[src/rtl/uart_tx_fifo.sv]
// UART transmitter with a small transmit FIFO, runtime parity and 1/2 stop bits.
// Bit timing is paced by the external s_tick strobe (OS_TICK strobes per bit).
//
// state  | meaning
// IDLE   | line high, pop the FIFO head when one is available
// START  | start bit (low) for OS_TICK ticks
// DATA   | DBIT data bits, LSB first
// PARITY | optional parity bit
// STOP   | line high for OS_TICK or 2*OS_TICK ticks
module uart_tx_fifo #(
  parameter int DBIT    = 8,
  parameter int OS_TICK = 16,
  parameter int ADDR_W  = 2
) (
  input  logic            clk,
  input  logic            reset,
  input  logic            s_tick,
  input  logic            wr_en,
  input  logic [DBIT-1:0] din,
  input  logic [1:0]      parity_mode,
  input  logic            stop2,
  output logic            full,
  output logic            empty,
  output logic            overrun,
  output logic            tx_busy,
  output logic            tx_done_tick,
  output logic            dout
);

  localparam int DEPTH = 2 ** ADDR_W;
  localparam int SW    = $clog2(2 * OS_TICK);
  localparam int NW    = $clog2(DBIT);
  localparam logic [SW-1:0] S_ONE  = SW'(OS_TICK - 1);
  localparam logic [SW-1:0] S_TWO  = SW'(2 * OS_TICK - 1);
  localparam logic [NW-1:0] N_LAST = NW'(DBIT - 1);

  typedef enum logic [2:0] {IDLE, START, DATA, PARITY, STOP} state_t;

  logic [DBIT-1:0]   mem [DEPTH];
  logic [ADDR_W-1:0] wr_ptr, rd_ptr;
  logic [ADDR_W:0]   count;
  logic              push, pop;

  state_t          state_q, state_d;
  logic [SW-1:0]   s_q, s_d, s_end;
  logic [NW-1:0]   n_q, n_d;
  logic [DBIT-1:0] b_q, b_d;
  logic            par_q, par_d;
  logic            par_en_q, par_en_d;
  logic            stop2_q, stop2_d;
  logic            dout_d;

  assign full  = (count == (ADDR_W+1)'(DEPTH));
  assign empty = (count == '0);
  assign push  = wr_en & ~full;

  always_ff @(posedge clk) begin
    if (push) mem[wr_ptr] <= din;
  end

  always_ff @(posedge clk or posedge reset) begin
    if (reset) begin
      wr_ptr  <= '0;
      rd_ptr  <= '0;
      count   <= '0;
      overrun <= 1'b0;
    end else begin
      overrun <= wr_en & full;
      if (push) wr_ptr <= wr_ptr + ADDR_W'(1);
      if (pop)  rd_ptr <= rd_ptr + ADDR_W'(1);
      case ({push, pop})
        2'b10:   count <= count + (ADDR_W+1)'(1);
        2'b01:   count <= count - (ADDR_W+1)'(1);
        default: count <= count;
      endcase
    end
  end

  always_ff @(posedge clk or posedge reset) begin
    if (reset) begin
      state_q  <= IDLE;
      s_q      <= '0;
      n_q      <= '0;
      b_q      <= '0;
      par_q    <= 1'b0;
      par_en_q <= 1'b0;
      stop2_q  <= 1'b0;
      dout     <= 1'b1;
      tx_busy  <= 1'b0;
    end else begin
      state_q  <= state_d;
      s_q      <= s_d;
      n_q      <= n_d;
      b_q      <= b_d;
      par_q    <= par_d;
      par_en_q <= par_en_d;
      stop2_q  <= stop2_d;
      dout     <= dout_d;
      tx_busy  <= (state_d != IDLE);
    end
  end

  assign s_end = stop2_q ? S_TWO : S_ONE;

  always_comb begin
    state_d      = state_q;
    s_d          = s_q;
    n_d          = n_q;
    b_d          = b_q;
    par_d        = par_q;
    par_en_d     = par_en_q;
    stop2_d      = stop2_q;
    pop          = 1'b0;
    tx_done_tick = 1'b0;
    case (state_q)
      IDLE: begin
        if (!empty) begin
          pop      = 1'b1;
          b_d      = mem[rd_ptr];
          // parity of the whole word is fixed at load; odd simply inverts it
          par_d    = (^mem[rd_ptr]) ^ (parity_mode == 2'b10);
          par_en_d = (parity_mode == 2'b01) || (parity_mode == 2'b10);
          stop2_d  = stop2;
          s_d      = '0;
          n_d      = '0;
          state_d  = START;
        end
      end
      START: begin
        if (s_tick) begin
          if (s_q == S_ONE) begin
            s_d     = '0;
            state_d = DATA;
          end else begin
            s_d = s_q + SW'(1);
          end
        end
      end
      DATA: begin
        if (s_tick) begin
          if (s_q == S_ONE) begin
            s_d = '0;
            b_d = b_q >> 1;
            if (n_q == N_LAST) state_d = par_en_q ? PARITY : STOP;
            else               n_d     = n_q + NW'(1);
          end else begin
            s_d = s_q + SW'(1);
          end
        end
      end
      PARITY: begin
        if (s_tick) begin
          if (s_q == S_ONE) begin
            s_d     = '0;
            state_d = STOP;
          end else begin
            s_d = s_q + SW'(1);
          end
        end
      end
      STOP: begin
        if (s_tick) begin
          if (s_q == s_end) begin
            s_d          = '0;
            tx_done_tick = 1'b1;
            state_d      = IDLE;
          end else begin
            s_d = s_q + SW'(1);
          end
        end
      end
      default: state_d = IDLE;
    endcase

    // line level is registered alongside the state it belongs to
    case (state_d)
      START:   dout_d = 1'b0;
      DATA:    dout_d = b_d[0];
      PARITY:  dout_d = par_d;
      default: dout_d = 1'b1;
    endcase
  end

endmodule
[config.mk]
export PLATFORM = asap7
export DESIGN_NAME = uart_tx_fifo
export DESIGN_NICKNAME = d
export VERILOG_FILES = /design/src/rtl/uart_tx_fifo.sv
export SDC_FILE = /design/constraint.sdc
export NUM_CORES = 1
export LEC_CHECK = 0
export BUFFER_PORTS_ARGS = -buffer_cell BUFx4_ASAP7_75t_R
export CAP_MARGIN = 30
export CORE_UTILIZATION = 65
export CORNER = BC
export DETAILED_ROUTE_END_ITERATION = 6
export GPL_ROUTABILITY_DRIVEN = 0
export PLACE_DENSITY = 0.88
export SYNTH_ARGS = -nofsm -noshare
export SYNTH_HDL_FRONTEND = slang
export SYNTH_SLANG_ARGS = --single-unit
[constraint.sdc]
# times in ps, capacitances in fF
create_clock -name clk -period 610 [get_ports clk]
set_input_delay 61 -clock clk [delete_from_list [all_inputs] [get_ports clk]]
set_output_delay 61 -clock clk [all_outputs]
set_load 1 [all_outputs]
## Word level (Yosys, flattened, before mapping)

Memories as Yosys holds them, arrays and structs flattened.
Index checks and enable logic that the tools add are counted.

| storage, ports and cells | value |
|---|---|
| register bits | 32 |
| latch bits | 0 |
| RAM bits | 32 |
| ROM bits | 0 |
| bits of input ports | 15 |
| output and inout bits | 6 |
| memories kept | 1 |

Memories:

| name | words | width | rd ports | clocked after memory_dff | write ports | RTL line | RTL |
|---|---|---|---|---|---|---|---|
| mem | 4 | 8 | 1 | 0 | 1 | 39 | `logic [DBIT-1:0] mem [DEPTH];` |

| cells by class | value |
|---|---|
| add/sub/neg operators | 6 |
| multiply operators | 0 |
| div/mod/pow operators | 0 |
| magnitude comparators | 0 |
| equality and inequality tests | 21 |
| shifts and indexed selects | 0 |
| mux-type cells | 39 |
| bitwise operators | 5 |
| reductions and logical operators | 13 |

Operator list:

| operator | count |
|---|---|
| $mux 3 | 15 |
| $mux 5 | 6 |
| $mux 8 | 3 |
| $pmux 8 s2 | 1 |
| $pmux 3 s5 | 1 |
| $pmux 5 s3 | 1 |
| $eq 3x2->1 const B | 4 |
| $pmux 3 s2 | 2 |
| $ne 2x2->1 const B | 5 |
| $eq 3x3->1 const B | 3 |
| $mux 1 | 9 |
| $reduce_and 4->1 | 2 |
| $reduce_xor 8->1 | 1 |
| $add 3x1->3 const B | 2 |
| $eq 3x1->1 const B | 2 |
| $logic_not 3->1 | 2 |
| $reduce_bool 3->1 | 2 |
| $add 5x1->5 const B | 1 |
| $eq 5x4->1 const B | 1 |
| $eq 5x5->1 | 1 |
| $reduce_and 5->1 | 1 |
| $add 2x1->2 const B | 2 |
| $eq 2x1->1 const B | 2 |
| $eq 2x2->1 const B | 2 |
| other kinds (10) | 13 |

## Longest topological paths before layout

Gate-level depths: netlist of the first run.

| logic depth | value |
|---|---|
| word-level depth | 7 |
| mapped depth | 10 |
| mapped depth without buffers | 8 |

## Least setup slack after synthesis of the first run

Ideal clock, no wire load.

| timing path | value |
|---|---|
| kind | reg2reg |
| from | reg rd_ptr[1] |
| to | reg dout |
| setup time | 14.6 ps |
| arrival | 224.0 ps |
| data required time | 595.4 ps |
| slack | 371.4 ps |
| cell stages (with the launch flop) | 9 |
| period minus slack after synthesis | 238.6 ps |
| cell sequence | DFFASRHQNx1 > INVx1 > OA211x2 > OA211x2 > OA211x2 > OR3x1 > NAND3x1 > AO31x2 > AO21x2 |

| on the way | value |
|---|---|
| longest elaborated chain between the ends | 6 |

RTL lines:

| element | RTL line | RTL |
|---|---|---|
| start, declared | 40 | `logic [ADDR_W-1:0] wr_ptr, rd_ptr;` |
| start signal, assigned | 70 | `if (pop) rd_ptr <= rd_ptr + ADDR_W'(1);` |
| $mem_v2 4x8 | -- |  |
| $reduce_xor 8->1 | 121 | `par_d = (^mem[rd_ptr]) ^ (parity_mode == 2'b10);` |
| $xor 1x1->1 | 121 |  |
| $mux 1 | 117 | `if (!empty) begin` |
| $mux 1 | 115 | `case (state_q)` |
| net par_d | 48 | `logic par_q, par_d;` |
| $pmux 1 s3 | 176 | `case (state_d)` |
| net dout_d | 51 | `logic dout_d;` |
| end signal, assigned | 98 | `dout <= dout_d;` |
| end, declared | 27 | `output logic dout` |

The timed path passes the listed nets, and every way through them passes these cells. The select of a mux whose other input is x is not followed.
A chain may end at the register's enable or synchronous reset.

## Final worst setup path of the first run

| timing path | value |
|---|---|
| from | reg rd_ptr[0] |
| to | reg dout |

The elaborated chain is that of the path after synthesis.

==> summary.md, run 1 <==
| Metric | Value |
|---|---|
| Final Setup Violations | `0` |
| CTS max path bufs | `2` |
| CP endpoint | `dout` |
| Die area | `114.0 sq um` |
| ANT cells | `0` |
| Hpwl dp | `around 570 um` |
| Core area | `72.32 sq um` |
| Via Count | `around 3100` |
| Post-synth cell types | `35` |
| Skew final | `roughly 5.5 ps` |
| Gr usage total | `9.003%` |
| Slew headroom | `50.75%` |
| Type of the worst min-delay path | `primary input to flip-flop` |
| Commonest non-fill, non-tap cell in the layout | `NOR2x1` |
| Cell Rows | `31` |
| Cts-stage hold buffer count | `0` |
| Area Growth Syn to Fin | `10.37%` |
| Crit-path slowest cell | `DFFASRHQNx1` |
| # DRC | `0` |
| Sequential-to-total area share from yosys stat | `43.85%` |
| Maximum vdd drop | `between 4 and 5 mV` |
| Placed cell areas | `between 50 and 60 sq um` |
| Crit path max-delay family | `compound AO/OA/AOI/OAI gates` |
| Part of the cycle the worst path needs | `a little over half` |
| Proportion of layout cells with a drive suffix above 1 | `between 20% and 30%` |
| Avg Inst Size Synth | `around 0.14 sq um` |
| Number of global-route vias before repair | `roughly 3000` |
| Final worst slack | `around 290 ps` |
| Number of DRC markers in iteration 0 | `91` |
| Most frequent cells in the layout | `NOR2x1 (43), AO21x1 (41), DFFASRHQNx1 (32), TIEHIx1 (32), DFFHQNx1 (32)` |
| Setup CP Type | `flip-flop to flip-flop` |
| Reg area | `21.46 sq um` |
| First-pass GRT wire length | `about 1300 um` |
| Worst path arrival time | `~350 ps` |
| Inserted Clock Buffers | `9` |
| Net count, final | `between 400 and 500` |
| Synthesized instance count | `around 350` |
| Max Clk Rate | `~3100 MHz` |
| R2R Setup Slk | `between 200 and 300 ps` |
| Fin crit period | `approximately 320 ps` |
| Root Driver | `BUFx2` |
| Total stage count of the critical path | `8` |
| Largest net degree at the start of global routing | `33` |
| Setup crit end kind | `flip-flop` |
| CTS sink cnt | `between 60 and 70` |
| FFs w/ async S/R, synth | `50.00%` |
| Most used DFF post-synth | `DFFHQNx1` |
| P_leak | `roughly 29 nW` |
| Status | `finished clean` |
| Synthesis-stage register bit count | `64` |
| Pre-CTS WS | `just under 300 ps` |
| Crit-path cells | `INVx3 > AO211x2 > AOI211x1 > OA211x2 > OR3x1 > NAND3x1 > AO31x2 > AO21x2` |
| Fillers | `between 300 and 400` |
| RR Startpoint | `rd_ptr[0]` |
| Worst skew pair latency | `approximately 49 ps` |
| Total Wirelength | `781 um` |
| Critical path peak fanout | `27` |
| Post-synthesis cell area | `around 49 sq um` |
| Buf+Inv Stages, Crit Path | `1` |
| Final Hold Fails | `0` |
| Pwr dens | `approximately 17000 nW/um^2` |
| Overflow after GRT | `0` |
| Slew @ Worst Pin | `157.6 ps` |
| Register clock-pin slew on the reported worst setup and hold paths | `between 20 and 30 ps` |
| Die Y | `between 10 and 15 um` |
| Cells on worst reg2reg path | `8` |
| Port bufs | `20` |
| Setup_tns | `0 ps` |
| Critical path startpoint category | `flip-flop` |
| CTS tree | `done` |
| Avg WL per Cell | `1.713 um` |
| Final ANT Viol Nets | `0` |
| Crit-path max cell delay | `between 100 and 150 ps` |
| TritonRoute pass-1 iters | `4` |
| Setup crit start | `rd_ptr[0]` |
| Initial Util | `between 60% and 70%` |
| CTS resizes | `0` |
| Multi-input gate area | `~24 sq um` |
| Post-CTS setup buffers | `0` |
| Number of top-level pins | `21` |
| Max-cap violations | `0` |
| CP required | `about 640 ps` |
| RSZ-0062 raised after global routing | `no` |
| Max Slew Vio Count | `0` |
| Number of H-tree levels | `3` |
| Die width | `about 11 um` |
| Worst r2r dst | `dout` |
| Finished Cell Area | `54.02 sq um` |
| Design Power | `roughly 0.00090 W` |
| Vias per cell | `approximately 6.9` |
| Yosys Warn Count | `1` |
==> cell type report <==
type	instances	area share [%]
multi-input combinational	230	45.02
clock buffer	9	1.215
sequential	64	39.73
timing repair buffer	21	4.265
inverter	31	2.564
tie	32	2.591
clock inverter	7	1.269
tap	62	3.347
==> through the flow <==
stage | std cells | util, % | hold WS [ps]
final | 456 | 74.70 | 29.40
after global placement | 439 | 72.48 | 37.38
after CTS | 455 | 74.33 | 28.50
after global routing | 456 | 74.70 | 26.27
after floorplan | 376 | - | 36.51
after detailed placement | 439 | 72.48 | 37.76
==> cell usage after synthesis (2+ instances only) <==
cell          n  share of area [%]
AND2x2       15                2.7
AND3x1       13                2.3
AO211x2       6                2.9
AO21x1       41                7.3
AO221x1       2               0.60
AO22x1        2               0.54
AOI211x1      4                1.4
AOI21x1       5                1.2
BUFx2        15                2.2
BUFx6f        2               0.60
DFFASRHQNx1  32                 25
DFFHQNx1     32                 19
INVx1        30                2.7
NAND2x1      18                3.2
NAND3x1       2               0.66
NOR2x1       43                7.7
OA211x2      13                3.1
OA21x2        8                1.7
OA22x2        6                1.8
OAI21x1      12                2.9
OR2x2         3               0.54
OR3x1        17                3.0
XNOR2x2      12                3.9
==> worst min-delay path by stage <==
stage / startpoint / to / slack (ps) / cells after the start
finish: wr_en / overrun / 29 / 2
global route: wr_en / overrun / 26 / 2
CTS: wr_en / overrun / 28 / 2
detailed placement: b_q[4] / b_q[4] / 38 / 1
global placement: b_q[2] / b_q[2] / 37 / 1
floorplan: b_q[1] / b_q[1] / 37 / 1
==> cells by family (layout without fill, tap and decap cells) <==
group	count (synthesis)	count (layout)	synth area share, %
xor gates and xnor gates	13	13	4.260
buffers and inverters	50	68	6.375
and+or+nand+nor	114	114	20.82
other	1	32	0.08937
adders and majority gates	1	1	0.2681
AOI/OAI and AO/OA	102	102	24.34
DFF	64	64	43.85
==> sequential cells by signal, indices dropped and copies added, names as in the netlist <==
register	count
wr_ptr	2
mem	32
state_q	3
dout	1
b_q	8
overrun	1
s_q	5
count	3
par_en_q	1
stop2_q	1
rd_ptr	2
par_q	1
tx_busy	1
n_q	3
==> routing by layer <==
metal / global-route usage (%) / wire length (um) / up-vias
M1: - / - / 1223
M3: 18.85 / 410 / 165
M7: 0 / 0 / -
M6: 0 / 0 / 0
M4: 2.560 / 67 / 29
M2: 19.35 / 276 / 1707
M5: 3.113 / 25 / 0
==> power breakdown <==
group | internal, W | total [W] | switching [W]
logic | 0.000236 | 0.000431 | 0.000195
registers | 0.000283 | 0.000371 | 0.0000883
clock network | 0.0000290 | 0.0000965 | 0.0000674
total | 0.000548 | 0.000898 | 0.000351
No activity file was read; power rests on OpenSTA's default activity.
==> run 2, diff against run 1 <==
- CORE_UTILIZATION: 65 -> 55
- PLACE_DENSITY: 0.88 -> 0.8
- clock period: 610 -> 260 ps (I/O delays scaled with it)
==> summary.md, run 2 (synthesized netlist as in run 1, its figures left out) <==
| Metric | Value |
|---|---|
| CTS tree | `done` |
| WL M3 | `approximately 400 um` |
| Final ANT Viol Nets | `0` |
| Skew final | `about 4.8 ps` |
| Die width | `about 11 um` |
| Slew headroom | `65.62%` |
| Die area | `roughly 130 sq um` |
| Max reg flops | `32` |
| Fin util | `64.59%` |
| Setup crit end kind | `flip-flop` |
| Number of global-route vias before repair | `about 3000` |
| Worst skew pair latency | `approximately 46 ps` |
| Type of the worst min-delay path | `primary input to flip-flop` |
| Avg WL per Cell | `between 1.5 and 2 um` |
| Number of top-level pins | `21` |
| # DRC | `0` |
| CTS sink cnt | `64` |
| Register clock-pin slew on the reported worst setup and hold paths | `~26 ps` |
| Status | `finished clean` |
| First-pass GRT wire length | `between 1000 and 1500 um` |
| Root Driver | `BUFx2` |
| RSZ-0062 raised after global routing | `no` |
| Final non-filler cell total | `481` |
| Commonest non-fill, non-tap cell in the layout | `NOR2x1` |
| Hpwl dp | `roughly 570 um` |
| Maximum vdd drop | `8.520 mV` |
| Initial Util | `a little under three fifths` |
| Max Slew Vio Count | `0` |
| Slew @ Worst Pin | `110.0 ps` |
| Most frequent cells in the layout | `NOR2x1 (43), AO21x1 (41), DFFASRHQNx1 (32), TIEHIx1 (32), DFFHQNx1 (32)` |
| Top flop regs | `mem x32, b_q x8, s_q x5` |
| Largest Register | `mem` |
| Worst path arrival time | `roughly 280 ps` |
| Pwr dens | `approximately 38000 nW/um^2` |
| Proportion of layout cells with a drive suffix above 1 | `30.02%` |
| Total Wirelength | `776 um` |
| DR WL M4 | `around 48 um` |
| Area Growth Syn to Fin | `13.82%` |
| WL M2 | `approximately 300 um` |
| Number of H-tree levels | `3` |
| Setup CP Type | `flip-flop to flip-flop` |
| Fillers | `452` |
| Final Setup Violations | `0` |
| Overflow after GRT | `0` |
| Die Y | `about 11 um` |
| Setup_tns | `0 ps` |
| Largest net degree at the start of global routing | `22` |
| Minimum hold slack | `8.041 ps` |
| Number of DRC markers in iteration 0 | `90` |
| Critical path peak fanout | `13` |
| P_leak | `29.71 nW` |
| Fin crit period | `between 200 and 300 ps` |
| Post-CTS setup buffers | `0` |
| ANT cells | `0` |
| Net count, final | `around 420` |
| TritonRoute pass-1 iters | `3` |
| Cell Rows | `34` |
| Vias per cell | `between 6 and 7` |
| Via Count | `3063` |
| Inserted Clock Buffers | `9` |
| Max-cap violations | `0` |
| CTS max path bufs | `2` |
| Core area | `roughly 86 sq um` |
| CP required | `293 ps` |
| Port bufs | `20` |
| Gr usage total | `under 10%` |
| Max Clk Rate | `roughly 4000 MHz` |
| Post-Place Cells | `between 400 and 500` |
| Critical path startpoint category | `flip-flop` |
| Final Hold Fails | `0` |
| Part of the cycle the worst path needs | `96.53%` |
-- run 2: critical path, stage by stage, from the launching register on --
cell and delay (ps):
DFFASRHQNx1 47, BUFx4f 23, INVx4 17, AO211x2 28
AOI211x1 19, OA211x2 30, OR3x1 25, NAND3x1 13
AO31x2 18, AO21x2 15
-- run 2: area by class of cell --
type,count,area [sq um],area share (%)
Timing Repair Buffer,40,3.718,6.674
Clock inverter,2,0.1458,0.2617
Tap cell,68,1.983,3.559
Clock buffer,14,1.283,2.303
Inverter,31,1.400,2.512
Tie cell,32,1.400,2.512
Multi-Input combinational cell,230,24.32,43.65
Sequential cell,64,21.46,38.52
-- run 2: per-layer routing --
| metal | global-route usage, % | vias to the layer above | part of all wire [%] |
|---|---|---|---|
| M7 | 0 | - | 0 |
| M2 | 16.67 | 1654 | 39 |
| M3 | 16.14 | 125 | 52 |
| M1 | - | 1261 | - |
| M6 | 0 | 0 | 0 |
| M4 | 1.894 | 23 | 6.2 |
| M5 | 2.923 | 0 | 3.1 |
-- run 2: path summary, 6_finish.rpt --
| path | from | end | slack, ps | cells past startpoint |
|---|---|---|---|---|
| setup / recovery | rd_ptr[0] | dout | 9 | 9 |
| setup reg to reg | rd_ptr[0] | dout | 9 | 9 |
| max in group asynchronous | reset | dout | 183 | 4 |
| hold reg to reg | b_q[2] | b_q[2] | 39 | 1 |
| hold / removal | wr_en | overrun | 8 | 3 |
| min in group asynchronous | reset | stop2_q | 8 | 3 |
-- run 2: stage by stage --
stage | power, W | area (sq um) | setup WS (ps)
global route | 0.002209 | 55.71 | 0.7769
detailed placement | 0.001898 | 53.44 | 11.61
global placement | 0.001878 | 53.44 | 16.25
finish | 0.002132 | 55.71 | 9.029
floorplan | 0.001817 | 50.30 | 21.42
CTS | 0.002133 | 55.67 | 5.023
-- run 2: what timing repair did --
action,in CTS,in global routing
endpoints found under the hold margin,38,0
resized for setup,0,2
setup endpoints to repair,0,1
hold buffers,11,0
-- run 2: power breakdown --
part | switching [W] | leakage (nW) | total, W | internal (W)
sequential | 0.000165 | 8.66 | 0.000828 | 0.000663
clock | 0.000134 | 1.00 | 0.000240 | 0.000106
combinational | 0.000496 | 20.0 | 0.00106 | 0.000568
total | 0.000795 | 29.7 | 0.00213 | 0.00134
==> run 3, diff against run 2 <==
- MAX_ROUTING_LAYER: unset -> M5
==> summary.md, run 3 (synthesized netlist as in run 1, its figures left out) <==
| Metric | Value |
|---|---|
| Status | `finished clean` |
| RR Startpoint | `rd_ptr[0]` |
| Setup_tns | `0 ps` |
| Number of top-level pins | `21` |
| Proportion of layout cells with a drive suffix above 1 | `a little under a third` |
| Via Count | `around 3100` |
| Setup CP Type | `flip-flop to flip-flop` |
| Largest Register | `mem` |
| Die width | `11.43 um` |
| Finished Cell Area | `~56 sq um` |
| Setup crit end kind | `flip-flop` |
| Hpwl dp | `roughly 560 um` |
| Crit-path slowest cell | `DFFASRHQNx1` |
| ANT cells | `0` |
| Die Y | `about 11 um` |
| Design Power | `between 0.002 and 0.0025 W` |
| Core area | `86.26 sq um` |
| CTS tree | `done` |
| CP required | `between 200 and 300 ps` |
| Number of DRC markers in iteration 0 | `73` |
| Inserted Clock Buffers | `9` |
| Commonest non-fill, non-tap cell in the layout | `NOR2x1` |
| # DRC | `0` |
| Max-cap violations | `0` |
| R2R Setup Slk | `8 ps` |
| Worst path arrival time | `between 200 and 300 ps` |
| Number of global-route vias before repair | `approximately 2900` |
| Slew headroom | `around two thirds` |
| Skew final | `between 4 and 5 ps` |
| Maximum vdd drop | `8.228 mV` |
| Buf+Inv Stages, Crit Path | `1` |
| Type of the worst min-delay path | `primary input to flip-flop` |
| First-pass GRT wire length | `1295 um` |
| Final ANT Viol Nets | `0` |
| Number of H-tree levels | `3` |
| Hold Path Cell Cnt | `3` |
| Cells on worst reg2reg path | `9` |
| Die area | `130.7 sq um` |
| Initial Util | `56.74%` |
| Most frequent cells in the layout | `NOR2x1 (43), AO21x1 (41), DFFASRHQNx1 (32), TIEHIx1 (32), DFFHQNx1 (32)` |
| Part of the cycle the worst path needs | `97.02%` |
| Placed cell areas | `53.44 sq um` |
| Final Hold Fails | `0` |
| Top flop regs | `mem x32, b_q x8, s_q x5` |
| Crit path max-delay family | `compound AO/OA/AOI/OAI gates` |
| CTS max path bufs | `2` |
| Gr usage total | `9.672%` |
| CTS sink cnt | `64` |
| Total Wirelength | `around 760 um` |
| Fillers | `~450` |
| Hold Path End | `overrun` |
| Crit-path max cell delay | `between 50 and 60 ps` |
| Net count, final | `423` |
| TritonRoute pass-1 iters | `4` |
| Pwr dens | `around 39000 nW/um^2` |
| Largest net degree at the start of global routing | `22` |
| Cell Rows | `34` |
| Port bufs | `20` |
| Root Driver | `BUFx2` |
| Slew @ Worst Pin | `109.5 ps` |
| Worst r2r dst | `dout` |
| P_leak | `just over 30 nW` |
| Critical path peak fanout | `13` |
| RSZ-0062 raised after global routing | `no` |
| Max Slew Vio Count | `0` |
| Fin crit period | `252.2 ps` |
| Area Growth Syn to Fin | `14.63%` |
| Vias per cell | `about 6.5` |
| Fin util | `approximately two thirds` |
| Post-CTS setup buffers | `0` |
| Worst skew pair latency | `around 46 ps` |
| Critical path startpoint category | `flip-flop` |
| Max Clk Rate | `approximately 4000 MHz` |
| Overflow after GRT | `0` |
| Crit-path cells | `BUFx6f > AND2x2 > AO211x2 > AO221x1 > OA211x2 > OR3x1 > NAND3x1 > AO31x2 > AO21x2` |
| Max reg flops | `32` |
| Final Setup Violations | `0` |
| Avg WL per Cell | `about 1.6 um` |
| Register clock-pin slew on the reported worst setup and hold paths | `roughly 24 ps` |
| Hold_sp | `wr_en` |
## run 3: layout make-up
cell class                 count  area [sq um]  area share (%)
clock buffer                  15         1.677           2.989
clock inverter                 1       0.07290          0.1299
inverter                      31         1.414           2.521
multi-input combinational    230         24.32           43.35
sequential                    64         21.46           38.25
tap                           68         1.983           3.534
tie                           32         1.400           2.495
timing repair buffer          40         3.776           6.731
## run 3: what timing repair did
| item | 4_1_cts | 5_1_grt |
|---|---|---|
| resized for setup | 0 | 5 |
| hold buffers | 11 | 0 |
| hold endpoints to repair | 43 | 0 |
| endpoints found under the setup margin | 0 | 1 |
## run 3: worst max path at each step
| stage | start | to | slack (ps) | cells after the start |
|---|---|---|---|---|
| global placement | rd_ptr[0] | dout | 16 | 9 |
| detailed placement | rd_ptr[0] | dout | 11 | 9 |
| CTS | rd_ptr[0] | dout | 6 | 9 |
| finish | rd_ptr[0] | dout | 8 | 9 |
| floorplan | rd_ptr[1] | dout | 21 | 8 |
| global route | rd_ptr[0] | dout | 0.7 | 9 |
## run 3: worst reg2reg max path, stage by stage, from the launching register on
cell and delay [ps]:
DFFASRHQNx1 50, BUFx6f 22, AND2x2 22, AO211x2 18, AO221x1 25, OA211x2 31
OR3x1 25, NAND3x1 13, AO31x2 18, AO21x2 15
## run 3: per-stage QoR
stage / hold WS, ps / std cells / worst slack [ps]
2_1_floorplan: 28.27 / 376 / 21.42
3_3_place_gp: 37.60 / 454 / 16.22
3_5_place_dp: 38.05 / 454 / 11.24
4_1_cts: 7.121 / 481 / 5.541
5_1_grt: 5.382 / 481 / 0.7003
6_report: 8.151 / 481 / 7.756
## run 3: metal layers
| layer | up-vias | GRT usage [%] | routed length [um] |
|---|---|---|---|
| M3 | 120 | 15.29 | 385 |
| M1 | 1261 | - | - |
| M6 | 0 | - | 0 |
| M5 | 0 | 2.923 | 23 |
| M2 | 1712 | 16.48 | 312 |
| M4 | 25 | 1.563 | 42 |
| M7 | - | - | 0 |
## run 3: power breakdown
part / switching (W) / internal [W]
logic: 0.000495 / 0.000571
clock network: 0.000133 / 0.000150
registers: 0.000167 / 0.000663
